--- src/rtl/sparse_act_decoder.sv ---
// -----------------------------------------------------------------------------
// sparse_act_decoder
//   Expands a compressed activation vector (N-bit occupancy bitmap plus a
//   packed stream of nonzero values in ascending index order) into a dense
//   stream of N signed values, index 0 first and index N-1 last.
//
// Ports
//   clk, rst_n     clock (rising edge) and asynchronous active-low reset
//   start          one-cycle pulse, accepted only while idle; latches bitmap_in
//   bitmap_in      occupancy bitmap, bit i set = element i is nonzero
//   busy           high from the cycle after an accepted start through the
//                  final output transfer
//   done           one-cycle pulse after the final output transfer
//   nnz_count      popcount of the latched bitmap
//   elem_valid/elem_data/elem_ready   packed nonzero element handshake
//   out_valid/out_data/out_index/out_last/out_ready   dense output handshake
//   err_zero_elem  sticky flag: a packed element equal to zero was accepted
//
// Optional build macro
//   SPARSE_DEC_CHECK_EN  builds the zero-element check; when undefined the
//                        err_zero_elem output is tied low.
// -----------------------------------------------------------------------------
module sparse_act_decoder #(
  parameter int N  = 128,
  parameter int DW = 9,
  parameter int IW = 7,
  parameter int CW = 8
) (
  input  logic                 clk,
  input  logic                 rst_n,
  input  logic                 start,
  input  logic [N-1:0]         bitmap_in,
  output logic                 busy,
  output logic                 done,
  output logic [CW-1:0]        nnz_count,
  input  logic                 elem_valid,
  input  logic signed [DW-1:0] elem_data,
  output logic                 elem_ready,
  output logic                 out_valid,
  output logic signed [DW-1:0] out_data,
  output logic [IW-1:0]        out_index,
  output logic                 out_last,
  input  logic                 out_ready,
  output logic                 err_zero_elem
);

  localparam logic [1:0] ST_IDLE  = 2'd0;
  localparam logic [1:0] ST_RUN   = 2'd1;
  localparam logic [1:0] ST_FLUSH = 2'd2;
  localparam logic [1:0] ST_DONE  = 2'd3;

  localparam logic [IW-1:0] LAST_POS = IW'(N - 1);
  localparam logic [IW-1:0] POS_ONE  = IW'(1);

  // Number of set bits in an occupancy bitmap.
  function automatic logic [CW-1:0] popcount(input logic [N-1:0] v);
    logic [CW-1:0] c;
    c = {CW{1'b0}};
    for (int i = 0; i < N; i++) begin
      c = c + CW'(v[i]);
    end
    return c;
  endfunction

  logic [1:0]           state_r;
  logic [N-1:0]         bitmap_r;
  logic [IW-1:0]        pos_r;
  logic                 busy_r;
  logic                 done_r;
  logic [CW-1:0]        nnz_r;
  logic                 out_valid_r;
  logic signed [DW-1:0] out_data_r;
  logic [IW-1:0]        out_index_r;
  logic                 out_last_r;

  logic                 cur_bit_s;
  logic                 load_ok_s;
  logic                 load_s;
  logic                 elem_ready_s;
  logic                 start_ok_s;
  logic                 out_xfer_s;

  // Load decision for the dense output register at the current position.
  always_comb begin
    cur_bit_s  = bitmap_r[pos_r];
    load_ok_s  = !out_valid_r || out_ready;
    start_ok_s = (state_r == ST_IDLE) && start;
    out_xfer_s = out_valid_r && out_ready;
    if (state_r == ST_RUN) begin
      // Occupied positions wait for a packed element; empty ones insert a zero.
      elem_ready_s = cur_bit_s && load_ok_s;
      load_s       = load_ok_s && (!cur_bit_s || elem_valid);
    end else begin
      elem_ready_s = 1'b0;
      load_s       = 1'b0;
    end
  end

  // Control FSM: state, position counter, latched bitmap, busy/done, count.
  always_ff @(posedge clk or negedge rst_n) begin
    if (!rst_n) begin
      state_r  <= ST_IDLE;
      bitmap_r <= {N{1'b0}};
      pos_r    <= {IW{1'b0}};
      busy_r   <= 1'b0;
      done_r   <= 1'b0;
      nnz_r    <= {CW{1'b0}};
    end else begin
      done_r <= 1'b0;
      case (state_r)
        ST_IDLE: begin
          if (start_ok_s) begin
            bitmap_r <= bitmap_in;
            pos_r    <= {IW{1'b0}};
            nnz_r    <= popcount(bitmap_in);
            busy_r   <= 1'b1;
            state_r  <= ST_RUN;
          end
        end
        ST_RUN: begin
          if (load_s) begin
            pos_r <= pos_r + POS_ONE;
            if (pos_r == LAST_POS) begin
              state_r <= ST_FLUSH;
            end
          end
        end
        ST_FLUSH: begin
          if (out_xfer_s) begin
            busy_r  <= 1'b0;
            done_r  <= 1'b1;
            state_r <= ST_DONE;
          end
        end
        ST_DONE: begin
          state_r <= ST_IDLE;
        end
        default: begin
          state_r <= ST_IDLE;
          busy_r  <= 1'b0;
        end
      endcase
    end
  end

  // Dense output register: loads on a permitted load, drains on transfer.
  always_ff @(posedge clk or negedge rst_n) begin
    if (!rst_n) begin
      out_valid_r <= 1'b0;
      out_data_r  <= {DW{1'b0}};
      out_index_r <= {IW{1'b0}};
      out_last_r  <= 1'b0;
    end else if (load_s) begin
      out_valid_r <= 1'b1;
      out_data_r  <= cur_bit_s ? elem_data : {DW{1'b0}};
      out_index_r <= pos_r;
      out_last_r  <= (pos_r == LAST_POS);
    end else if (out_xfer_s) begin
      // Data and index are left as-is; only the qualifiers drop.
      out_valid_r <= 1'b0;
      out_last_r  <= 1'b0;
    end
  end

`ifdef SPARSE_DEC_CHECK_EN
  logic err_r;

  // Sticky zero-element flag, cleared by the next accepted start.
  always_ff @(posedge clk or negedge rst_n) begin
    if (!rst_n) begin
      err_r <= 1'b0;
    end else if (start_ok_s) begin
      err_r <= 1'b0;
    end else if (elem_valid && elem_ready_s && (elem_data == {DW{1'b0}})) begin
      err_r <= 1'b1;
    end
  end

  assign err_zero_elem = err_r;
`else
  assign err_zero_elem = 1'b0;
`endif

  assign busy       = busy_r;
  assign done       = done_r;
  assign nnz_count  = nnz_r;
  assign elem_ready = elem_ready_s;
  assign out_valid  = out_valid_r;
  assign out_data   = out_data_r;
  assign out_index  = out_index_r;
  assign out_last   = out_last_r;

endmodule

--- config.mk ---
export PLATFORM = asap7
export DESIGN_NAME = sparse_act_decoder
export DESIGN_NICKNAME = d
export VERILOG_FILES = /design/src/rtl/sparse_act_decoder.sv
export SDC_FILE = /design/constraint.sdc
export NUM_CORES = 1
export LEC_CHECK = 0
export BUFFER_PORTS_ARGS = -buffer_cell BUFx2_ASAP7_75t_R
export CAP_MARGIN = 30
export CORE_ASPECT_RATIO = 2
export CORE_MARGIN = 1.5
export CORE_UTILIZATION = 54
export CORNER = BC
export CTS_BUF_LIST = BUFx4_ASAP7_75t_R BUFx8_ASAP7_75t_R
export CTS_CLUSTER_DIAMETER = 15
export DETAILED_ROUTE_END_ITERATION = 8
export PLACE_DENSITY = 0.9
export SYNTH_ARGS = -nofsm -noshare
export SYNTH_HDL_FRONTEND = slang
export SYNTH_SLANG_ARGS = --single-unit
--- constraint.sdc ---
# times in ps, capacitances in fF
create_clock -name clk -period 776 [get_ports clk]
set_clock_uncertainty 10 [all_clocks]
set_input_delay 77.6 -clock clk [delete_from_list [all_inputs] [get_ports clk]]
set_output_delay 77.6 -clock clk [all_outputs]
set_load 0.5 [all_outputs]
==> impl_metrics.yaml, run 1 <==
run_status:
  status: "finished, final reports clean"
timing:
  min_period_over_period_pct: 99.4
  drv_slew: 0
  hold_viol_final: 0
  max_freq_mhz: 1300
  slew_headroom_pct: 27.4
  worstMarginPinSlew_ps: 232
  timing.final.ws_setup_ps: 4.47
  hold_ws_ps: 23.5
  setup_viol: 0
  rsz0062_at_grt: "yes"
  fin_crit_ps: 772
synth:
  synthCells: 1258
  ys_warn_count: 1
  ys_types: 40
  syn-mean-instance-area_um2: 0.130
  yosysSeqAreaShare_pct: 38.1
  synth_area_um2: 164
  ys_ff_latch: 165
place:
  io_buffers: 170
  place_ws_ps: -51.1
  dp_hpwl_mm: 3.24
  gp_congestion: 0.584
  dp_cells: 1730
route:
  ant_nets: 0
  routed_wl_mm: 4.12
  num_vias: 12100
  m2_length_mm: 1.06
  drt_first_pass_iters: 4
  m3WireLength_mm: 2.21
  avgViaCountPerCell: 6.80
  drtIter0Drc: 344
  drc: 0
  routedWlPerCell_um: 2.32
  wl_m4_um: 572
critical_path:
  cp.required_ps: 801
  critical_path_class: "primary input to register"
  worst_setup_path_start_kind: "primary input"
  arrival_ps: 797
  end_kind: "register"
  cp_max_fo: 4
clock_network:
  htreeDepth: 4
  clock_sinks: 165
  insertion_delay_ps: 53
  cts_made_buffers: 17
  cts_tree: "done"
  clkTransAtPathRegs_ps: 18
  cts-root-buf: "BUFx8"
  cts-hold-fix-buffers: 0
  cts_buffer_depth: 2
global_routing:
  overflow: 0
  grtUsageTotal_pct: 11.9
  grt_pass1_vias: 11600
  grt_pass1_wl_mm: 6.23
  grt_max_degree: 120
job:
  max-cap-violations: 0
floorplan:
  rows: 90
  core_area_um2: 299
  die_area_um2: 424
  die_x_um: 15.3
  ioPinCount: 172
  initial_core_util_pct: 54.8
  fp.dieH_um: 27.7
layout:
  layout_commonest_cell: "INVx1"
  stdcell_count: 1773
  drive_above_1_share_pct: 28.6
  final_net_count: 1834
  syn_to_final_growth_pct: 17.7
  layout_common_cells: "297 x INVx1, 167 x AO21x1, 165 x DFFASRHQNx1, 165 x TIEHIx1, 153 x BUFx2"
  diodes: 0
min_path:
  hold_path_class: "primary input to async pin"
-- area by class of cell --
type | instances | area, um2
Fill cell | 1428 | 106
Multi-Input combinational cell | 713 | 82.3
Sequential cell | 165 | 62.5
Timing Repair Buffer | 200 | 16.8
Inverter | 317 | 14.2
Tie cell | 166 | 7.26
Tap cell | 180 | 5.25
Clock buffer | 17 | 2.97
Clock inverter | 15 | 1.88
-- worst paths after layout --
kind / start / endpoint / slack, ps / cells after the start
min reg2reg: busy / busy / 29 / 1
max reg2reg: pos_r[1] / out_index[3] / 292 / 11
max in group asynchronous: rst_n / bitmap_r[102] / 583 / 3
min in group clk: out_ready / out_valid / 25 / 2
max: bitmap_in[67] / nnz_count[5] / 4 / 27
min: rst_n / nnz_count[1] / 23 / 1
-- layer usage --
layer  vias to the layer above  share of wire [%]  GRT usage, %
M3                        1150                 54          26.2
M2                        6620                 26          22.2
M6                           0              0.024             0
M1                        4108                  -             -
M7                           -                  0             0
M4                         181                 14          4.12
M5                           2                6.6          5.27
-- cells by family (layout without fill, tap and decap cells) --
group,Yosys count,after routing,synth area share [%]
AO/OA/AOI/OAI,283,283,17.4
flip-flops,165,165,38.1
other,2,166,0.0533
adder cells (fa/ha/maj),119,119,14.5
buffers and inverters,378,549,11.7
XOR/XNOR,31,31,3.03
AND/OR/NAND/NOR,280,280,15.2
-- through the flow --
stage	instance area, um2	setup TNS (ps)	utilization [%]
6_report	193	0	64.6
5_1_grt	193	-40.7	64.6
4_1_cts	191	-1.05	63.9
3_5_place_dp	186	-222	62.0
3_3_place_gp	185	-132	62.0
2_1_floorplan	171	0	-
-- synth_stat cells --
master / number / area, um2
INVx1: 317 / 13.9
AO21x1: 167 / 14.6
DFFASRHQNx1: 165 / 62.5
FAx1: 112 / 22.9
NOR2x1: 85 / 7.44
AND2x2: 73 / 6.39
NAND2x1: 72 / 6.30
BUFx2: 47 / 3.43
OA211x2: 47 / 5.48
OA21x2: 30 / 3.06
XNOR2x2: 21 / 3.37
OR3x1: 17 / 1.49
AO32x1: 11 / 1.28
AND3x1: 10 / 0.875
XOR2x2: 10 / 1.60
MAJx2: 7 / 0.919
OR2x2: 7 / 0.612
OR4x1: 7 / 0.714
AO221x1: 6 / 0.875
BUFx6f: 6 / 0.875
OAI21x1: 6 / 0.700
AOI21x1: 5 / 0.583
BUFx3: 4 / 0.350
AND4x1: 3 / 0.306
OR5x1: 3 / 0.350
AOI221x1: 2 / 0.408
AOI22x1: 2 / 0.292
BUFx12f: 2 / 0.525
BUFx4f: 2 / 0.233
OAI22x1: 2 / 0.292
AND3x2: 1 / 0.102
AO31x2: 1 / 0.233
NOR2x2: 1 / 0.146
NOR3x1: 1 / 0.160
OA221x2: 1 / 0.233
OA22x2: 1 / 0.146
OA31x2: 1 / 0.219
OA33x2: 1 / 0.146
TIEHIx1: 1 / 0.0437
TIELOx1: 1 / 0.0437
-- critical path: stages --
cell,delay [ps]
BUFx3,12
INVx2,6
FAx1,48
FAx1,42
BUFx3,19
FAx1,43
INVx1,19
FAx1,54
FAx1,41
BUFx3,19
FAx1,39
INVx1,15
FAx1,34
INVx1,14
FAx1,40
INVx1,15
FAx1,46
FAx1,43
INVx1,14
NAND2x1,13
MAJx2,23
MAJx2,24
OA21x2,19
OA21x2,17
OAI22x1,12
XOR2x2,29
OA21x2,15
-- registers in the layout, summed over array words and instances, names as in the netlist --
name	count
out_last	1
done	1
out_index	7
pos_r	7
busy	1
state_r	2
out_data	9
nnz_count	8
bitmap_r	128
out_valid	1
-- timing repair --
action,in CTS,in global routing
pin swaps,27,54
gates resized for setup,16,41
setup buffers,4,6
endpoints found under the setup margin,1,5
Power of run 1 is not shown: default switching activity piles up to over one toggle a cycle in this logic, so the estimate is an artifact.
==> run 2: changes to the inputs <==
--- a/config.mk
+++ b/config.mk
@@ -5,15 +5,15 @@
 export SDC_FILE = /design/constraint.sdc
 export NUM_CORES = 1
 export LEC_CHECK = 0
-export BUFFER_PORTS_ARGS = -buffer_cell BUFx2_ASAP7_75t_R
 export CAP_MARGIN = 30
 export CORE_ASPECT_RATIO = 2
 export CORE_MARGIN = 1.5
-export CORE_UTILIZATION = 54
+export CORE_UTILIZATION = 59
 export CORNER = BC
 export CTS_BUF_LIST = BUFx4_ASAP7_75t_R BUFx8_ASAP7_75t_R
 export CTS_CLUSTER_DIAMETER = 15
 export DETAILED_ROUTE_END_ITERATION = 8
+export DONT_BUFFER_PORTS = 1
 export PLACE_DENSITY = 0.9
 export SYNTH_ARGS = -nofsm -noshare
 export SYNTH_HDL_FRONTEND = slang
==> impl_metrics.yaml, run 2 (synthesis gave the netlist of run 1 again) <==
critical_path:
  worst_setup_path_start_kind: "primary input"
  arrival_ps: 791
  cp_max_fo: 3
  end_kind: "register"
  cp.required_ps: 801
  critical_path_class: "primary input to register"
global_routing:
  grt_max_degree: 166
  m4_usage_pct: 6.23
  globalRoutem3Util_pct: 26.3
  grt_pass1_vias: 10700
  grt_pass1_wl_mm: 5.98
  overflow: 0
  grt-busiest-layer: "M3"
  grtUsageTotal_pct: 12.6
  grt.m2_usage_pct: 22.5
route:
  avgViaCountPerCell: 7.08
  routed_wl_mm: 4.01
  num_vias: 11200
  drc: 0
  m2_length_um: 976
  drtIter0Drc: 359
  drt_first_pass_iters: 4
  m3WireLength_mm: 2.08
  routedWlPerCell_um: 2.53
  wl_m4_um: 632
  ant_nets: 0
layout:
  final_net_count: 1652
  seqCellArea_um2: 62.5
  layout_commonest_cell: "INVx1"
  largest_reg_flops: 128
  stdcell_count: 1583
  diodes: 0
  fillers: 1325
  drive_above_1_share_pct: 18.4
  top_register: "bitmap_r"
  layout_common_cells: "311 x INVx1, 167 x AO21x1, 165 x DFFASRHQNx1, 165 x TIEHIx1, 112 x FAx1"
  syn_to_final_growth_pct: 8.94
  multi_input_area_um2: 82.3
  stdcell_area_um2: 179
timing:
  rsz0062_at_grt: "yes"
  max_freq_mhz: 1310
  setup_viol: 0
  slew_headroom_pct: -36.9
  fin_crit_ps: 766
  min_period_over_period_pct: 98.7
  hold_viol_final: 0
  hold_ws_ps: 6.33
  drv_slew: 88
  timing.final.ws_setup_ps: 10.1
  worstMarginPinSlew_ps: 438
place:
  dp_hpwl_mm: 3.13
  place_ws_ps: -58.8
  placed_cell_area_um2: 172
  io_buffers: 0
  dp_cells: 1547
  gp_congestion: 0.596
floorplan:
  die_x_um: 14.8
  rows: 86
  fp.dieH_um: 26.6
  ioPinCount: 172
  die_area_um2: 393
  initial_core_util_pct: 60.0
  core_area_um2: 273
clock_network:
  insertion_delay_ps: 52
  cts_made_buffers: 17
  cts_tree: "done"
  cts-root-buf: "BUFx8"
  clkTransAtPathRegs_ps: 16
  clock_sinks: 165
  htreeDepth: 4
  cts_buffer_depth: 2
job:
  max-cap-violations: 0
min_path:
  hold_path_class: "primary input to async pin"
run_status:
  violations: "max-slew violations"
  status: "finished, violations left"
-- run 2: through the flow --
stage | util (%) | setup TNS, ps
6_report | 65.4 | 0
2_1_floorplan | - | 0
3_3_place_gp | 63.0 | -190
5_1_grt | 65.4 | -71.3
3_5_place_dp | 63.1 | -292
4_1_cts | 65.1 | 0
-- run 2: path summary, 6_finish.rpt --
check,cells after the start,to,slack (ps),start
worst max register to register,10,pos_r[2],290,pos_r[1]
worst max-delay path,27,nnz_count[6],10,bitmap_in[43]
min in group clk,1,out_valid,9,out_ready
worst min register to register,1,busy,29,busy
worst min-delay path,0,bitmap_r[2],6,rst_n
max in group asynchronous,0,bitmap_r[103],628,rst_n
-- run 2: area by class of cell --
| class | count | share of cell area (%) |
|---|---|---|
| clock buffers | 17 | 1.66 |
| clock inverters | 15 | 1.39 |
| inverters | 317 | 7.85 |
| multi-input cells | 713 | 46.0 |
| flip-flops and latches | 165 | 35.0 |
| well taps | 172 | 2.81 |
| tie cells | 166 | 4.06 |
| repair buffers | 18 | 1.20 |
-- run 2: what timing repair did --
item,CTS,global route
pin swaps,16,21
resized for setup,4,7
endpoints found under the hold margin,0,1
hold buffers,0,1
endpoints found under the setup margin,3,5
setup buffers,1,0
-- run 2: critical path: stages --
cell and delay, ps:
INVx1 7, FAx1 48, INVx1 17, FAx1 53
FAx1 58, FAx1 51, INVx1 18, FAx1 42
INVx1 13, FAx1 41, INVx1 16, FAx1 35
INVx1 13, FAx1 38, INVx1 14, FAx1 43
FAx1 42, INVx1 14, NAND2x1 12, INVx1 12
FAx1 18, AO21x1 19, OA21x2 14, MAJx2 20
MAJx2 19, XNOR2x2 20, AO21x1 13
-- run 2: per-layer routing --
layer  up-vias  share of wire [%]
M1        3741                  -
M2        6245                 24
M3        1066                 52
M4         155                 16
M5           6                8.1
M6           0                  0
M7           -                  0
Power of run 2 is left out for the same reason.
==> run 3: changes to the inputs <==
--- a/config.mk
+++ b/config.mk
@@ -6,14 +6,17 @@
 export NUM_CORES = 1
 export LEC_CHECK = 0
 export CAP_MARGIN = 30
+export CELL_PAD_IN_SITES_DETAIL_PLACEMENT = 1
+export CELL_PAD_IN_SITES_GLOBAL_PLACEMENT = 1
 export CORE_ASPECT_RATIO = 2
 export CORE_MARGIN = 1.5
-export CORE_UTILIZATION = 59
+export CORE_UTILIZATION = 47
 export CORNER = BC
 export CTS_BUF_LIST = BUFx4_ASAP7_75t_R BUFx8_ASAP7_75t_R
 export CTS_CLUSTER_DIAMETER = 15
 export DETAILED_ROUTE_END_ITERATION = 8
 export DONT_BUFFER_PORTS = 1
+export GPL_TIMING_DRIVEN = 0
 export PLACE_DENSITY = 0.9
 export SYNTH_ARGS = -nofsm -noshare
 export SYNTH_HDL_FRONTEND = slang
==> impl_metrics.yaml, run 3 (synthesis gave the netlist of run 1 again) <==
place:
  place_ws_ps: -82.9
  io_buffers: 0
  dp_hpwl_mm: 3.93
  gp_congestion: 0.593
timing:
  slew_headroom_pct: 0.152
  drv_slew: 0
  finalSetupTns_ps: -43.7
  setup_viol: 4
  max_freq_mhz: 1260
  worstMarginPinSlew_ps: 320
  hold_ws_ps: 7.87
  rsz0062_at_grt: "yes"
  timing.final.ws_setup_ps: -16.4
  hold_viol_final: 0
  min_period_over_period_pct: 102
  fin_crit_ps: 792
floorplan:
  die_area_um2: 477
  fp.dieH_um: 29.4
  ioPinCount: 172
  core_area_um2: 345
  rows: 97
  die_x_um: 16.2
  initial_core_util_pct: 47.6
clock_network:
  htreeDepth: 4
  cts-root-buf: "BUFx8"
  cts_tree: "done"
  insertion_delay_ps: 52
  cts_buffer_depth: 2
  clkTransAtPathRegs_ps: 15
  clock_sinks: 165
  cts_made_buffers: 17
critical_path:
  cp_max_fo: 3
  path_delay_family: "adder cells"
  r2r_cells: 11
  timing.rr.start: "pos_r[2]"
  rr_endpoint: "pos_r[5]"
  crit_slowest_cell: "FAx1"
  rrSetupSlack_ps: 419
  worst_setup_path_start_kind: "primary input"
  path_cells: "INVx1 > FAx1 > INVx1 > FAx1 > FAx1 > FAx1 > FAx1 > FAx1 > INVx1 > FAx1 > INVx1 > FAx1 > INVx1 > FAx1 > FAx1 > INVx1 > NAND2x1 > MAJx2 > MAJx2 > OA21x2 > OA21x2 > OAI22x1 > XOR2x2 > OA21x2"
  arrival_ps: 818
  cp_common_cell: "FAx1"
  slowest_delay_ps: 66
  path_buf_inv: 6
  cp.required_ps: 801
  end_kind: "register"
  cp-startpoint: "bitmap_in[99]"
  critical_path_class: "primary input to register"
run_status:
  violations: "negative setup slack"
  status: "finished, violations left"
layout:
  top_register: "bitmap_r"
  layout_common_cells: "315 x INVx1, 167 x AO21x1, 165 x DFFASRHQNx1, 165 x TIEHIx1, 112 x FAx1"
  syn_to_final_growth_pct: 12.0
  layout_commonest_cell: "INVx1"
  diodes: 0
  final_net_count: 1712
  drive_above_1_share_pct: 21.3
  largest_reg_flops: 128
  final_util_pct: 53.2
route:
  avgViaCountPerCell: 7.02
  drt_first_pass_iters: 4
  ant_nets: 0
  drc: 0
  num_vias: 11700
  drtIter0Drc: 254
  routed_wl_mm: 4.90
  routedWlPerCell_um: 2.94
global_routing:
  grt_pass1_wl_mm: 7.03
  grtUsageTotal_pct: 12.3
  grt_max_degree: 166
  overflow: 0
  grt_pass1_vias: 11600
job:
  max-cap-violations: 0
min_path:
  hold_path_class: "primary input to async pin"
==> run 3: cell types whose count changed in the layout (fill, tap and decap cells not counted), sizes merged <==
cell,before,now
BUF,35,97
INV,328,327
CKINVDC,4,3
==> run 3: final cells by class <==
| type | count | area, um2 |
|---|---|---|
| Fill cell | 2430 | 161 |
| Multi-Input combinational cell | 713 | 82.2 |
| Sequential cell | 165 | 62.5 |
| Inverter | 317 | 13.9 |
| Tie cell | 166 | 7.26 |
| Tap cell | 194 | 5.66 |
| Buffer | 61 | 5.41 |
| Clock buffer | 19 | 3.25 |
| Clock inverter | 13 | 1.82 |
| Timing Repair Buffer | 17 | 1.68 |
==> run 3: how the worst max path moves through the flow <==
stage	to	slack (ps)	cells past startpoint
floorplan	nnz_count[6]	23	25
global placement	nnz_count[6]	-70	25
detailed placement	nnz_count[6]	-83	25
CTS	nnz_count[6]	-18	23
global route	nnz_count[6]	-42	23
finish	nnz_count[5]	-16	24
==> run 3: repair_timing <==
action                                  CTS  global route
pin swaps                                 7             7
gates resized for setup                   1             1
hold buffers                              0            11
endpoints found under the setup margin    4             6
endpoints found under the hold margin     0             8
setup buffers                             3             2
==> run 3: layer usage <==
metal  wire [um]  vias to the layer above  global-route usage, %
M1             -                     3861                      -
M3          2660                      955                   28.0
M4           733                      147                   6.30
M2          1240                     6719                   20.6
M6             0                        0                      0
M5           271                        2                   4.90
M7             0                        -                      0
==> run 3: worst reg2reg max path, delay by kind of cell, from the launching register on <==
kind | cells | stage delay [ps]
AND/OR/NAND/NOR | 3 | 92
AO/OA/AOI/OAI | 5 | 109
buffers and inverters | 3 | 71
flip-flops | 1 | 59
==> run 3: stage by stage <==
step                      area [um2]  cells
after floorplan                  171   1422
after global placement           177   1616
after CTS                        182   1651
final                            184   1665
after detailed placement         177   1616
after global routing             184   1665
Power of run 3 is left out for the same reason.
